==> src/rtl/cc_demux_pkg.sv <==
// cc_demux_pkg: shared constants and slot state encoding for the 1:2 demux.
package cc_demux_pkg;

  localparam int CC_DEMUX_DATAWIDTH_DEF  = 8;
  localparam int CC_DEMUX_COUNTWIDTH_DEF = 16;

  localparam logic CC_DEMUX_SEL_CH1 = 1'b0;
  localparam logic CC_DEMUX_SEL_CH2 = 1'b1;

  typedef enum logic {
    SLOT_EMPTY = 1'b0,
    SLOT_FULL  = 1'b1
  } slot_state_t;

endpackage

==> src/rtl/cc_demux_slot.sv <==
// cc_demux_slot: one-entry output register with valid/ready handshake.
// Optional delivered-word counter built when CC_DEMUX_12_COUNT_EN is defined.
//
// state      | meaning
// SLOT_EMPTY | no word held, valid low
// SLOT_FULL  | word held stable until the consumer takes it
module cc_demux_slot
  import cc_demux_pkg::*;
#(
  parameter int DW = CC_DEMUX_DATAWIDTH_DEF,
  parameter int CW = CC_DEMUX_COUNTWIDTH_DEF
) (
  input  logic          i_clk,
  input  logic          i_rst_n,
  input  logic          i_load,
  input  logic [DW-1:0] i_data,
  input  logic          i_ready,
  output logic          o_valid,
  output logic [DW-1:0] o_data,
  output logic          o_slot_ready
`ifdef CC_DEMUX_12_COUNT_EN
  ,
  output logic [CW-1:0] o_count
`endif
);

  slot_state_t   r_state;
  logic [DW-1:0] r_data;
  logic          w_take;

  assign w_take       = (r_state == SLOT_FULL) & i_ready;
  assign o_slot_ready = (r_state == SLOT_EMPTY) | i_ready;
  assign o_valid      = (r_state == SLOT_FULL);
  assign o_data       = r_data;

  // Slot FSM: a load wins over a drain, which gives back-to-back refill.
  always_ff @(posedge i_clk or negedge i_rst_n) begin
    if (!i_rst_n) begin
      r_state <= SLOT_EMPTY;
      r_data  <= '0;
    end else if (i_load) begin
      r_state <= SLOT_FULL;
      r_data  <= i_data;
    end else if (w_take) begin
      r_state <= SLOT_EMPTY;
    end
  end

`ifdef CC_DEMUX_12_COUNT_EN
  logic [CW-1:0] r_count;

  assign o_count = r_count;

  // Delivered-word counter, wraps naturally at all-ones.
  always_ff @(posedge i_clk or negedge i_rst_n) begin
    if (!i_rst_n) begin
      r_count <= '0;
    end else if (w_take) begin
      r_count <= r_count + 1'b1;
    end
  end
`endif

endmodule

==> src/rtl/cc_demux_12.sv <==
// cc_demux_12: registered 1:2 demultiplexer with per-channel valid/ready.
// Define CC_DEMUX_12_COUNT_EN to build the per-channel delivered-word counters.
module cc_demux_12
  import cc_demux_pkg::*;
#(
  parameter int NUMBER_DATAWIDTH  = CC_DEMUX_DATAWIDTH_DEF,
  parameter int NUMBER_COUNTWIDTH = CC_DEMUX_COUNTWIDTH_DEF
) (
  input  logic                        CC_DEMUX_12_CLOCK_50,
  input  logic                        CC_DEMUX_12_RESET_InLow,
  input  logic [NUMBER_DATAWIDTH-1:0] CC_DEMUX_12_data_InBUS,
  input  logic                        CC_DEMUX_12_select_InBUS,
  input  logic                        CC_DEMUX_12_valid_In,
  output logic                        CC_DEMUX_12_ready_Out,
  output logic [NUMBER_DATAWIDTH-1:0] CC_DEMUX_12_data1_OutBUS,
  output logic [NUMBER_DATAWIDTH-1:0] CC_DEMUX_12_data2_OutBUS,
  output logic                        CC_DEMUX_12_valid1_Out,
  output logic                        CC_DEMUX_12_valid2_Out,
  input  logic                        CC_DEMUX_12_ready1_In,
  input  logic                        CC_DEMUX_12_ready2_In
`ifdef CC_DEMUX_12_COUNT_EN
  ,
  output logic [NUMBER_COUNTWIDTH-1:0] CC_DEMUX_12_count1_OutBUS,
  output logic [NUMBER_COUNTWIDTH-1:0] CC_DEMUX_12_count2_OutBUS
`endif
);

  logic w_rdy1;
  logic w_rdy2;
  logic w_accept;
  logic w_load1;
  logic w_load2;

  // Ready follows only the addressed slot, so a stalled channel blocks only its own traffic.
  always_comb begin
    CC_DEMUX_12_ready_Out = (CC_DEMUX_12_select_InBUS == CC_DEMUX_SEL_CH2) ? w_rdy2 : w_rdy1;
  end

  assign w_accept = CC_DEMUX_12_valid_In & CC_DEMUX_12_ready_Out;
  assign w_load1  = w_accept & (CC_DEMUX_12_select_InBUS == CC_DEMUX_SEL_CH1);
  assign w_load2  = w_accept & (CC_DEMUX_12_select_InBUS == CC_DEMUX_SEL_CH2);

  cc_demux_slot #(
    .DW(NUMBER_DATAWIDTH),
    .CW(NUMBER_COUNTWIDTH)
  ) u_slot1 (
    .i_clk        (CC_DEMUX_12_CLOCK_50),
    .i_rst_n      (CC_DEMUX_12_RESET_InLow),
    .i_load       (w_load1),
    .i_data       (CC_DEMUX_12_data_InBUS),
    .i_ready      (CC_DEMUX_12_ready1_In),
    .o_valid      (CC_DEMUX_12_valid1_Out),
    .o_data       (CC_DEMUX_12_data1_OutBUS),
    .o_slot_ready (w_rdy1)
`ifdef CC_DEMUX_12_COUNT_EN
    ,
    .o_count      (CC_DEMUX_12_count1_OutBUS)
`endif
  );

  cc_demux_slot #(
    .DW(NUMBER_DATAWIDTH),
    .CW(NUMBER_COUNTWIDTH)
  ) u_slot2 (
    .i_clk        (CC_DEMUX_12_CLOCK_50),
    .i_rst_n      (CC_DEMUX_12_RESET_InLow),
    .i_load       (w_load2),
    .i_data       (CC_DEMUX_12_data_InBUS),
    .i_ready      (CC_DEMUX_12_ready2_In),
    .o_valid      (CC_DEMUX_12_valid2_Out),
    .o_data       (CC_DEMUX_12_data2_OutBUS),
    .o_slot_ready (w_rdy2)
`ifdef CC_DEMUX_12_COUNT_EN
    ,
    .o_count      (CC_DEMUX_12_count2_OutBUS)
`endif
  );

endmodule

==> config.mk <==
export PLATFORM = ihp-sg13g2
export DESIGN_NAME = cc_demux_12
export DESIGN_NICKNAME = d
export VERILOG_FILES = /design/src/rtl/cc_demux_pkg.sv /design/src/rtl/cc_demux_slot.sv /design/src/rtl/cc_demux_12.sv
export SDC_FILE = /design/constraint.sdc
export NUM_CORES = 1
export LEC_CHECK = 0
export BUFFER_PORTS_ARGS = -buffer_cell sg13g2_buf_2
export CAP_MARGIN = 20
export CORE_AREA = 18 18 81 84
export DETAILED_ROUTE_END_ITERATION = 12
export DIE_AREA = 0 0 99 102
export PLACE_DENSITY = 0.71
export SLEW_MARGIN = 10
export SYNTH_ARGS = -nofsm -noshare
export SYNTH_HDL_FRONTEND = slang
export SYNTH_HIERARCHICAL = 1
export SYNTH_SLANG_ARGS = --single-unit
==> constraint.sdc <==
create_clock -name CC_DEMUX_12_CLOCK_50 -period 1.9 [get_ports CC_DEMUX_12_CLOCK_50]
set_input_delay 0.38 -clock CC_DEMUX_12_CLOCK_50 [delete_from_list [all_inputs] [get_ports CC_DEMUX_12_CLOCK_50]]
set_output_delay 0.38 -clock CC_DEMUX_12_CLOCK_50 [all_outputs]
set_load 0.01 [all_outputs]
Word level (Yosys, flattened, before mapping). Index checks and enable logic that the tools add are counted. W data, S select, Z words.

Add/sub/neg operators: 0. Multipliers: 0. Div/mod/pow operators: 0. Order comparisons: 0. Equal/unequal tests: 0. Shift-type cells: 0. Muxes and demuxes: 5. Bitwise gates (word level): 10. Reductions and logical operators: 2.

Operator list (count): $and A1 B1 Y1 (5); $mux W1 (5); $reduce_bool A2 Y1 (2); $not A1 Y1 (3); $or A1 B1 Y1 (2).

Bits in registers: 18. Bits in latches: 0. Bits in writable memories: 0. Memory bits (read-only): 0. Bits of input ports: 14. Output and inout bits: 19. Logic and storage cells: 21. Memories kept: 0.

Longest topological paths before layout. Gate-level depths: netlist (run 1).

Depth after elaboration: 6. Mapped depth: 5. Mapped depth without buffers: 4.

Cells and area by module. The synthesis (run 1) kept the hierarchy.

Modules (own cells, without submodules): cc_demux_slot (instances 2, cells each 20, area an instance 649.6 um^2, sequential area each 440.9 um^2); cc_demux_12 (instances 1, cells each 4, area an instance 47.2 um^2, sequential area each 0.0 um^2).

Worst setup path before layout (run 1). No wires, ideal clock.

Kind: input to output. Start point: in CC_DEMUX_12_ready1_In. End point: out CC_DEMUX_12_ready_Out. Data arrival time: 664 ps. Required time: 1520 ps. Slack: 856 ps. Cell stages on the path: 3. Buffers on the path: 0. Cells stage by stage: nand2b_1 > nor2b_2 > a21o_1.

Longest elaborated chain between the ends: 2.

RTL lines: start: declaration (line cc_demux_12.sv:19) `input logic CC_DEMUX_12_ready1_In,`; $or A1 B1 Y1 (line cc_demux_slot.sv:32) `assign o_slot_ready = (r_state == SLOT_EMPTY) | i_ready;`; $mux W1 (line cc_demux_12.sv:36) `CC_DEMUX_12_ready_Out = (CC_DEMUX_12_select_InBUS == CC_DEMUX_SEL_CH2) ? w_rdy2 : w_rdy1;`; end: declaration (line cc_demux_12.sv:14) `output logic CC_DEMUX_12_ready_Out,`.

No other way between the ends.

Worst setup path in the final report (run 1).
Start point: in CC_DEMUX_12_ready1_In. End point: out CC_DEMUX_12_ready_Out.

Longest elaborated chain between the ends: 2.

RTL lines: $or A1 B1 Y1 (line cc_demux_slot.sv:32); named net w_rdy1 (line cc_demux_12.sv:28) `logic w_rdy1;`; $mux W1 (line cc_demux_12.sv:36).

The timed path passes the listed nets, and every way through them passes these cells.

==> impl_metrics.toml, run 1 <==
[run_status]
outcome = "finished, final reports clean"

[timing]
slew_viol_final = 0
rsz0062_at_grt = "no"
skew_ps = 3.77
final.setup.tns_ps = 0
drv_fanout = 0
period_minus_slack_ps = 1190
period_share = 0.624
hold_viol_final = 0
relSlewSlack = 0.907
tightest_slew_ps = 234
setup_viol = 0
max_freq_mhz = 844

[critical_path]
crit_top_cell = "buf_2"
arrival_ps = 810
critPathKind = "in -> out"
worstPathMaxFanout = 2
worstPathRequired_ps = 1520
endpoint_kind = "primary output"
worstPathCellList = "buf_2, nand2b_1, nor2b_2, a21o_1, buf_2"
reg2reg_depth = 5
r2r-start = "u_slot1/o_valid"
rr_endpoint = "u_slot1/o_data[6]"
startpoint_type = "primary input"
r2r_slack_ps = 900
cpMaxStageDelayCell = "nor2b_2"
max_stage_delay_ps = 100

[layout]
final_cell_area_sq_um = 1630
final_core_util = 0.407
syn_to_final_growth_pct = 21.2
n_antenna_cell = 0
drive_above_1_share = 0.447
nNetsFinal = 99

[yosys]
syn-cell-area_sq_um = 1350
synth_cells = 44
yosysTopAreaCellShare = 0.655
seq_area_frac_synth = 0.655
synth_flop_cell = "dfrbpq_1"
syn_area_per_cell_sq_um = 30.6
synth_top_area_cell = "dfrbpq_1"
syn_nets = 58
netlist-cell-type-count = 8
synth-warning-count = 5
yosysMostFrequentCell = "dfrbpq_1"
synthTopCellsByArea = "dfrbpq_1, mux2_1, buf_16"
ys_ff_latch = 18
ys_top_cells_by_count = "dfrbpq_1, mux2_1, nand2b_1"

[power_and_ir_drop]
ir_worst_vdd_mv = 0.955
leakagePower_uw = 0.158
cellPowerDensity_nw_per_um2 = 538

[min_path]
hold-path-endpoint = "u_slot1/o_data[5]"
whs_path_depth = 1
hp-class = "reg -> reg"
min_from = "u_slot1/o_data[5]"

[floorplanning]
start_util = 0.336
dieArea_sq_um = 10100
num_io_pins = 33
fp.coreArea_sq_um = 4010
die_w_um = 99
tapCellCount = 0
die_h_um = 102
std_cell_rows = 17

[clocking]
cts_resized = 0
cts-root-buf = "buf_2"
hold_buffers = 0
cts_tree = "built"
cts.reportedPaths.clkPinSlew_ps = 50
cts_buffers = 5
clock_latency_ps = 180
clkSinkCount = 18
htreeDepth = 2
cts_setup_buffers = 0
clockBufferDepth = 2

[routing]
dr.pass1.iters = 4
avgRoutedWirePerCell_um = 29.9
wl_metal2_um = 1330
routed_wl_um = 2540
first_iter_violations = 28
drc_errors = 0
vias = 472
dr_wl_metal3_um = 1220
ant_nets = 0
dr_wl_metal4_um = 0
viasPerCell = 5.55

[global_route]
grt_remaining_overflow = 0
grt_max_degree = 9
antenna_found_initial = 0
grt_pass1_vias = 561
grt_use_total = 0.0378
grt_pass1_wl_um = 4000

[place]
port_buffers = 32
place_area_sq_um = 1570
dpl.hpwl_um = 2090
gp_congestion = 0.476

[run]
cap_violations = 0
==> cell families (layout without fill, tap and decap cells) <==
| kind of cell | after synthesis | in the layout | share of synthesized area |
|---|---|---|---|
| buf+inv | 2 | 43 | 0.0674 |
| mux | 16 | 16 | 0.216 |
| compound gates | 1 | 1 | 0.00943 |
| flops | 18 | 18 | 0.655 |
| simple gates | 7 | 7 | 0.0526 |
==> sequential cells by signal, indices dropped and copies added, names as in the netlist <==
signal and count:
u_slot2/o_data 8, u_slot1/o_valid 1, u_slot1/o_data 8, u_slot2/o_valid 1
==> final cells by class <==
class | instances | area (sq um)
repair buffers | 36 | 319
flip-flops and latches | 18 | 882
clock buffers | 5 | 45.4
clock inverters | 2 | 10.9
fillers | 243 | 2380
multi-input cells | 24 | 374
==> per-layer routing <==
| layer | up-vias | track usage | share of wire |
|---|---|---|---|
| Metal2 | 224 | 0.0903 | 0.52 |
| Metal4 | 0 | 0 | 0 |
| Metal1 | 248 | - | - |
| Metal5 | - | 0 | 0 |
| Metal3 | 0 | 0.0632 | 0.48 |
==> worst max-delay path by stage <==
stage	start	endpoint	slack, ps
after floorplan	CC_DEMUX_12_ready1_In	CC_DEMUX_12_ready_Out	860
after global placement	CC_DEMUX_12_ready1_In	u_slot1/o_data[3]	650
after detailed placement	CC_DEMUX_12_ready1_In	u_slot1/o_data[1]	620
after CTS	CC_DEMUX_12_ready1_In	CC_DEMUX_12_ready_Out	710
after global routing	CC_DEMUX_12_ready1_In	CC_DEMUX_12_ready_Out	690
final	CC_DEMUX_12_ready1_In	CC_DEMUX_12_ready_Out	710
==> worst max-delay path, delay by kind of cell <==
family	cells	cell delay, ps
AND/OR/NAND/NOR	2	190
buffers and inverters	2	130
AO/OA/AOI/OAI	1	100
==> stage by stage <==
step	worst slack [ps]	std cells	hold slack (ps)	power [uW]
after floorplan	856	44	311	680
after global placement	652	78	299	747
after detailed placement	625	78	309	752
after CTS	715	85	327	887
after global routing	692	85	337	917
final	715	85	321	878
==> cells in the final DEF, fill, tap and decap left out <==
cell	Yosys	routed
a21o_1	1	1
and2_1	1	1
and3_1	1	1
buf_1	0	4
buf_2	0	37
dfrbpq_1	18	18
inv_1	0	2
mux2_1	16	16
nand2b_1	4	4
nor2b_2	1	1
==> where the power goes <==
| part | switching (uW) | internal (uW) | total (uW) |
|---|---|---|---|
| clock | 80.1 | 55.4 | 136 |
| combinational | 57.7 | 78.4 | 136 |
| sequential | 20.9 | 585 | 606 |
Note: power is estimated with default switching activity, not from simulation.
==> run 2: changes to the inputs <==
--- a/config.mk
+++ b/config.mk
@@ -10,7 +10,7 @@
 export CORE_AREA = 18 18 81 84
 export DETAILED_ROUTE_END_ITERATION = 12
 export DIE_AREA = 0 0 99 102
-export PLACE_DENSITY = 0.71
+export PLACE_DENSITY = 0.74
 export SLEW_MARGIN = 10
 export SYNTH_ARGS = -nofsm -noshare
 export SYNTH_HDL_FRONTEND = slang
==> constraint.sdc (replaced) <==
create_clock -name CC_DEMUX_12_CLOCK_50 -period 1 [get_ports CC_DEMUX_12_CLOCK_50]
set_input_delay 0.2 -clock CC_DEMUX_12_CLOCK_50 [delete_from_list [all_inputs] [get_ports CC_DEMUX_12_CLOCK_50]]
set_output_delay 0.2 -clock CC_DEMUX_12_CLOCK_50 [all_outputs]
set_load 0.01 [all_outputs]
==> run 2 against run 1 <==
Net effect: utilization is 0.86 points higher; flip-flop and latch count unchanged; non-clock buffer count is 2 higher; final area up 2.1%; highest routed layer is now Metal4; clock-buffer cell count did not move; largest power group unchanged; die area unchanged; via count fell by 3.6%.
==> impl_metrics.toml, run 2 (same netlist as run 1, synthesis figures left out) <==
[timing]
rsz0062_at_grt = "no"
skew_ps = 6.43
tightest_slew_ps = 222
drv_fanout = 0
hold_ws_ps = 198
hold_viol_final = 0
period_minus_slack_ps = 930
final.setup.tns_ps = 0
slew_viol_final = 0
setup_viol = 0
period_share = 0.930
relSlewSlack = 0.912
max_freq_mhz = 1080
worst_slack_ps = 69.8

[clocking]
cts-root-buf = "buf_2"
cts_tree = "built"
cts_buffers = 5
clkSinkCount = 18
cts.reportedPaths.clkPinSlew_ps = 60
clock_latency_ps = 190
clockBufferDepth = 2
htreeDepth = 2

[place]
dpl_worst_slack_ps = 62.5
port_buffers = 32
dpl.hpwl_um = 2040
place_area_sq_um = 1600
gp_congestion = 0.489

[floorplanning]
fp.coreArea_sq_um = 4010
std_cell_rows = 17
die_h_um = 102
die_w_um = 99
tapCellCount = 0
start_util = 0.336
dieArea_sq_um = 10100
num_io_pins = 33

[routing]
dr_wl_metal3_um = 1200
avgRoutedWirePerCell_um = 29.0
dr.pass1.iters = 3
dr_wl_metal4_um = 18
routed_wl_um = 2520
drc_errors = 0
viasPerCell = 5.23
wl_metal2_um = 1300
ant_nets = 0
first_iter_violations = 22
vias = 455

[layout]
syn_to_final_growth_pct = 23.7
final_cell_area_sq_um = 1670
nNetsFinal = 101
drive_above_1_share = 0.471
multi_input_area_sq_um = 374
layout_common_cells = "buf_2, dfrbpq_1, mux2_1"
regArea_sq_um = 884
n_antenna_cell = 0
final_common_cell = "buf_2"
fill_cells = 250

[global_route]
grt_pass1_vias = 533
antenna_found_initial = 0
grt_max_degree = 9
grt_use_total = 0.0375
grt_remaining_overflow = 0
grt_pass1_wl_um = 3820

[critical_path]
crit_buf_inv = 1
arrival_ps = 730
cpMaxStageDelayCell = "dfrbpq_2"
startpoint_type = "flip-flop"
endpoint_kind = "primary output"
worstPathRequired_ps = 800
worstPathCellList = "nand2b_1, nor2b_2, a21o_1, buf_2"
worstPathMaxFanout = 2
critPathKind = "reg -> out"
max_stage_delay_ps = 200
critPathTopFamily = "flip-flops"

[power_and_ir_drop]
seqPwrFrac = 0.688
p_switching_uw = 300
p_sw_frac = 0.179
internal_power_uw = 1370
fin_total_pwr_uw = 1670
pwr-share-clk = 0.155
p_comb_frac = 0.156
ir_worst_vdd_mv = 3.57
leakagePower_uw = 0.156
cellPowerDensity_nw_per_um2 = 1000

[run_status]
outcome = "finished, final reports clean"

[run]
cap_violations = 0

[min_path]
hp-class = "in -> reg"
-- run 2: cell types whose count changed in the layout (fill, tap and decap cells not counted), sizes merged --
cell  previous run  this run
buf             41        43
-- run 2: power groups by stage --
stage / registers [uW] / logic (uW) / clock network (uW)
after floorplan: 1180 / 108 / 0
after global placement: 1160 / 262 / 0
after detailed placement: 1160 / 267 / 0
after CTS: 1150 / 267 / 267
after global routing: 1160 / 285 / 297
final: 1150 / 262 / 260
-- run 2: path summary, 6_finish.rpt --
| kind | start | endpoint | slack, ps | cells past startpoint |
|---|---|---|---|---|
| setup / recovery | u_slot1/o_valid | CC_DEMUX_12_ready_Out | 70 | 4 |
| hold / removal | CC_DEMUX_12_data_InBUS[7] | u_slot2/o_data[7] | 200 | 2 |
| setup reg to reg | u_slot1/o_valid | u_slot1/o_data[3] | 160 | 5 |
| hold reg to reg | u_slot1/o_data[5] | u_slot1/o_data[5] | 320 | 1 |
| max in group asynchronous | CC_DEMUX_12_RESET_InLow | u_slot2/o_data[3] | 470 | 2 |
| min in group asynchronous | CC_DEMUX_12_RESET_InLow | u_slot2/o_data[0] | 230 | 1 |
-- run 2: layout make-up --
| type | count | area share |
|---|---|---|
| flip-flops and latches | 18 | 0.531 |
| multi-input cells | 24 | 0.224 |
| repair buffers | 38 | 0.211 |
| clock buffers | 5 | 0.0272 |
| clock inverters | 2 | 0.00654 |
-- run 2: repair_timing --
action                                  in CTS  in global routing
gates resized for setup                      0                  1
hold buffers                                 0                  0
setup buffers                                0                  1
endpoints found under the setup margin       0                  1
-- run 2: metrics by stage --
stage	instances	util
2_1_floorplan	44	-
3_3_place_gp	79	0.399
3_5_place_dp	79	0.399
4_1_cts	86	0.413
5_1_grt	87	0.415
6_report	87	0.415
-- run 2: per-layer routing --
layer / up-vias / track usage / part of all wire
Metal1: 251 / - / -
Metal2: 202 / 0.0936 / 0.52
Metal5: - / 0 / 0
Metal4: 0 / 0 / 0.0071
Metal3: 2 / 0.0598 / 0.48
==> run 3: changes to the inputs <==
--- a/config.mk
+++ b/config.mk
@@ -11,6 +11,7 @@
 export DETAILED_ROUTE_END_ITERATION = 12
 export DIE_AREA = 0 0 99 102
 export PLACE_DENSITY = 0.74
+export REMOVE_ABC_BUFFERS = 1
 export SLEW_MARGIN = 10
 export SYNTH_ARGS = -nofsm -noshare
 export SYNTH_HDL_FRONTEND = slang
==> run 3 against run 2 <==
Net effect: largest cell class unchanged; clock-buffer cell count unchanged; cell count increased by 1.1%; die area unchanged; critical path type unchanged; final area increased by 1.4%.
==> impl_metrics.toml, run 3 (same netlist as run 1, synthesis figures left out) <==
[power_and_ir_drop]
p_switching_uw = 301
p_sw_frac = 0.179
leakagePower_uw = 0.156
internal_power_uw = 1380
cellPowerDensity_nw_per_um2 = 994
ir_worst_vdd_mv = 3.21
pwr-share-clk = 0.156
p_comb_frac = 0.160
seqPwrFrac = 0.685
fin_total_pwr_uw = 1680

[routing]
dr_wl_metal3_um = 1200
dr_wl_metal4_um = 0
routed_wl_um = 2550
vias = 470
avgRoutedWirePerCell_um = 29.0
dr.pass1.iters = 3
ant_nets = 0
first_iter_violations = 33
wl_metal2_um = 1360
viasPerCell = 5.34
drc_errors = 0

[min_path]
hp-class = "in -> reg"
whs_path_depth = 2
hold-path-endpoint = "u_slot2/o_data[1]"
min_from = "CC_DEMUX_12_data_InBUS[1]"

[layout]
final_common_cell = "buf_2"
n_antenna_cell = 0
final_core_util = 0.421
regArea_sq_um = 884
drive_above_1_share = 0.477
multi_input_area_sq_um = 374
nNetsFinal = 102
syn_to_final_growth_pct = 25.5
fill_cells = 244
layout_common_cells = "buf_2, dfrbpq_1, mux2_1"

[run_status]
outcome = "finished, final reports clean"

[timing]
period_share = 0.945
max_freq_mhz = 1060
slew_viol_final = 0
setup_viol = 0
worst_slack_ps = 55.1
relSlewSlack = 0.933
hold_viol_final = 0
drv_fanout = 0
skew_ps = 5.51
tightest_slew_ps = 167
period_minus_slack_ps = 945
final.setup.tns_ps = 0

[clocking]
hold_buffers = 0
htreeDepth = 2
cts-root-buf = "buf_2"
clock_latency_ps = 190
cts.reportedPaths.clkPinSlew_ps = 60
clkSinkCount = 18
cts_tree = "built"
clockBufferDepth = 2
cts_buffers = 5

[floorplanning]
fp.coreArea_sq_um = 4010
num_io_pins = 33
start_util = 0.336
tapCellCount = 0
dieArea_sq_um = 10100
die_w_um = 99
die_h_um = 102
std_cell_rows = 17

[critical_path]
worstPathMaxFanout = 2
worstPathRequired_ps = 800
arrival_ps = 740
startpoint_type = "flip-flop"
rr_endpoint = "u_slot1/o_data[6]"
r2r_slack_ps = 90
reg2reg_depth = 6
endpoint_kind = "primary output"
critPathKind = "reg -> out"
r2r-start = "u_slot1/o_valid"

[global_route]
grt_remaining_overflow = 0
grt_max_degree = 9
grt_pass1_wl_um = 3790
antenna_found_initial = 0
grt_use_total = 0.0378
grt_pass1_vias = 538

[place]
dpl_worst_slack_ps = 56.8
port_buffers = 32
gp_congestion = 0.523
dpl.hpwl_um = 2020

[run]
cap_violations = 0
-- run 3: cell count changes in the layout (fill, tap and decap cells not counted), sizes merged --
cell / change
buf: +1
-- run 3: critical path, stage by stage, from the launching register on --
cell,delay [ps]
dfrbpq_2,200
nand2b_1,70
nor2b_2,100
a21o_1,100
buf_2,80
-- run 3: layer usage --
layer   up-vias  track usage  part of all wire
Metal1      252            -                 -
Metal2      218       0.0870              0.53
Metal3        0       0.0658              0.47
Metal4        0            0                 0
Metal5        -            0                 0
-- run 3: what timing repair did --
item | 4_1_cts | 5_1_grt
setup buffers | 0 | 3
gates resized for setup | 0 | 1
setup endpoints to repair | 0 | 1
-- run 3: per-stage QoR --
step | std cells | cell area (sq um) | hold slack, ps
after floorplan | 42 | 1260 | 297
after global placement | 78 | 1610 | 305
after detailed placement | 78 | 1610 | 310
after CTS | 85 | 1670 | 196
after global routing | 88 | 1690 | 179
final | 88 | 1690 | 206
-- run 3: how the worst max path moves through the flow --
| stage | from | endpoint | slack (ps) | cells after the start |
|---|---|---|---|---|
| after floorplan | CC_DEMUX_12_ready1_In | u_slot1/o_data[0] | 120 | 4 |
| after global placement | CC_DEMUX_12_ready1_In | u_slot1/o_data[7] | 90 | 6 |
| after detailed placement | CC_DEMUX_12_ready1_In | u_slot1/o_data[2] | 60 | 6 |
| after CTS | u_slot1/o_valid | CC_DEMUX_12_ready_Out | 30 | 4 |
| after global routing | u_slot1/o_valid | CC_DEMUX_12_ready_Out | -10 | 4 |
| final | u_slot1/o_valid | CC_DEMUX_12_ready_Out | 60 | 4 |
-- run 3: layout make-up --
cell class / count / area share
clock inverter: 2 / 0.00644
timing repair buffer: 39 / 0.222
multi-input combinational: 24 / 0.221
sequential: 18 / 0.523
clock buffer: 5 / 0.0269
-- run 3: power groups by stage --
stage	sequential, uW	clock (uW)	combinational [uW]
detailed placement	1160	0	270
global placement	1160	0	265
CTS	1150	273	272
floorplan	1180	0	87.8
finish	1150	262	268
global route	1160	304	293
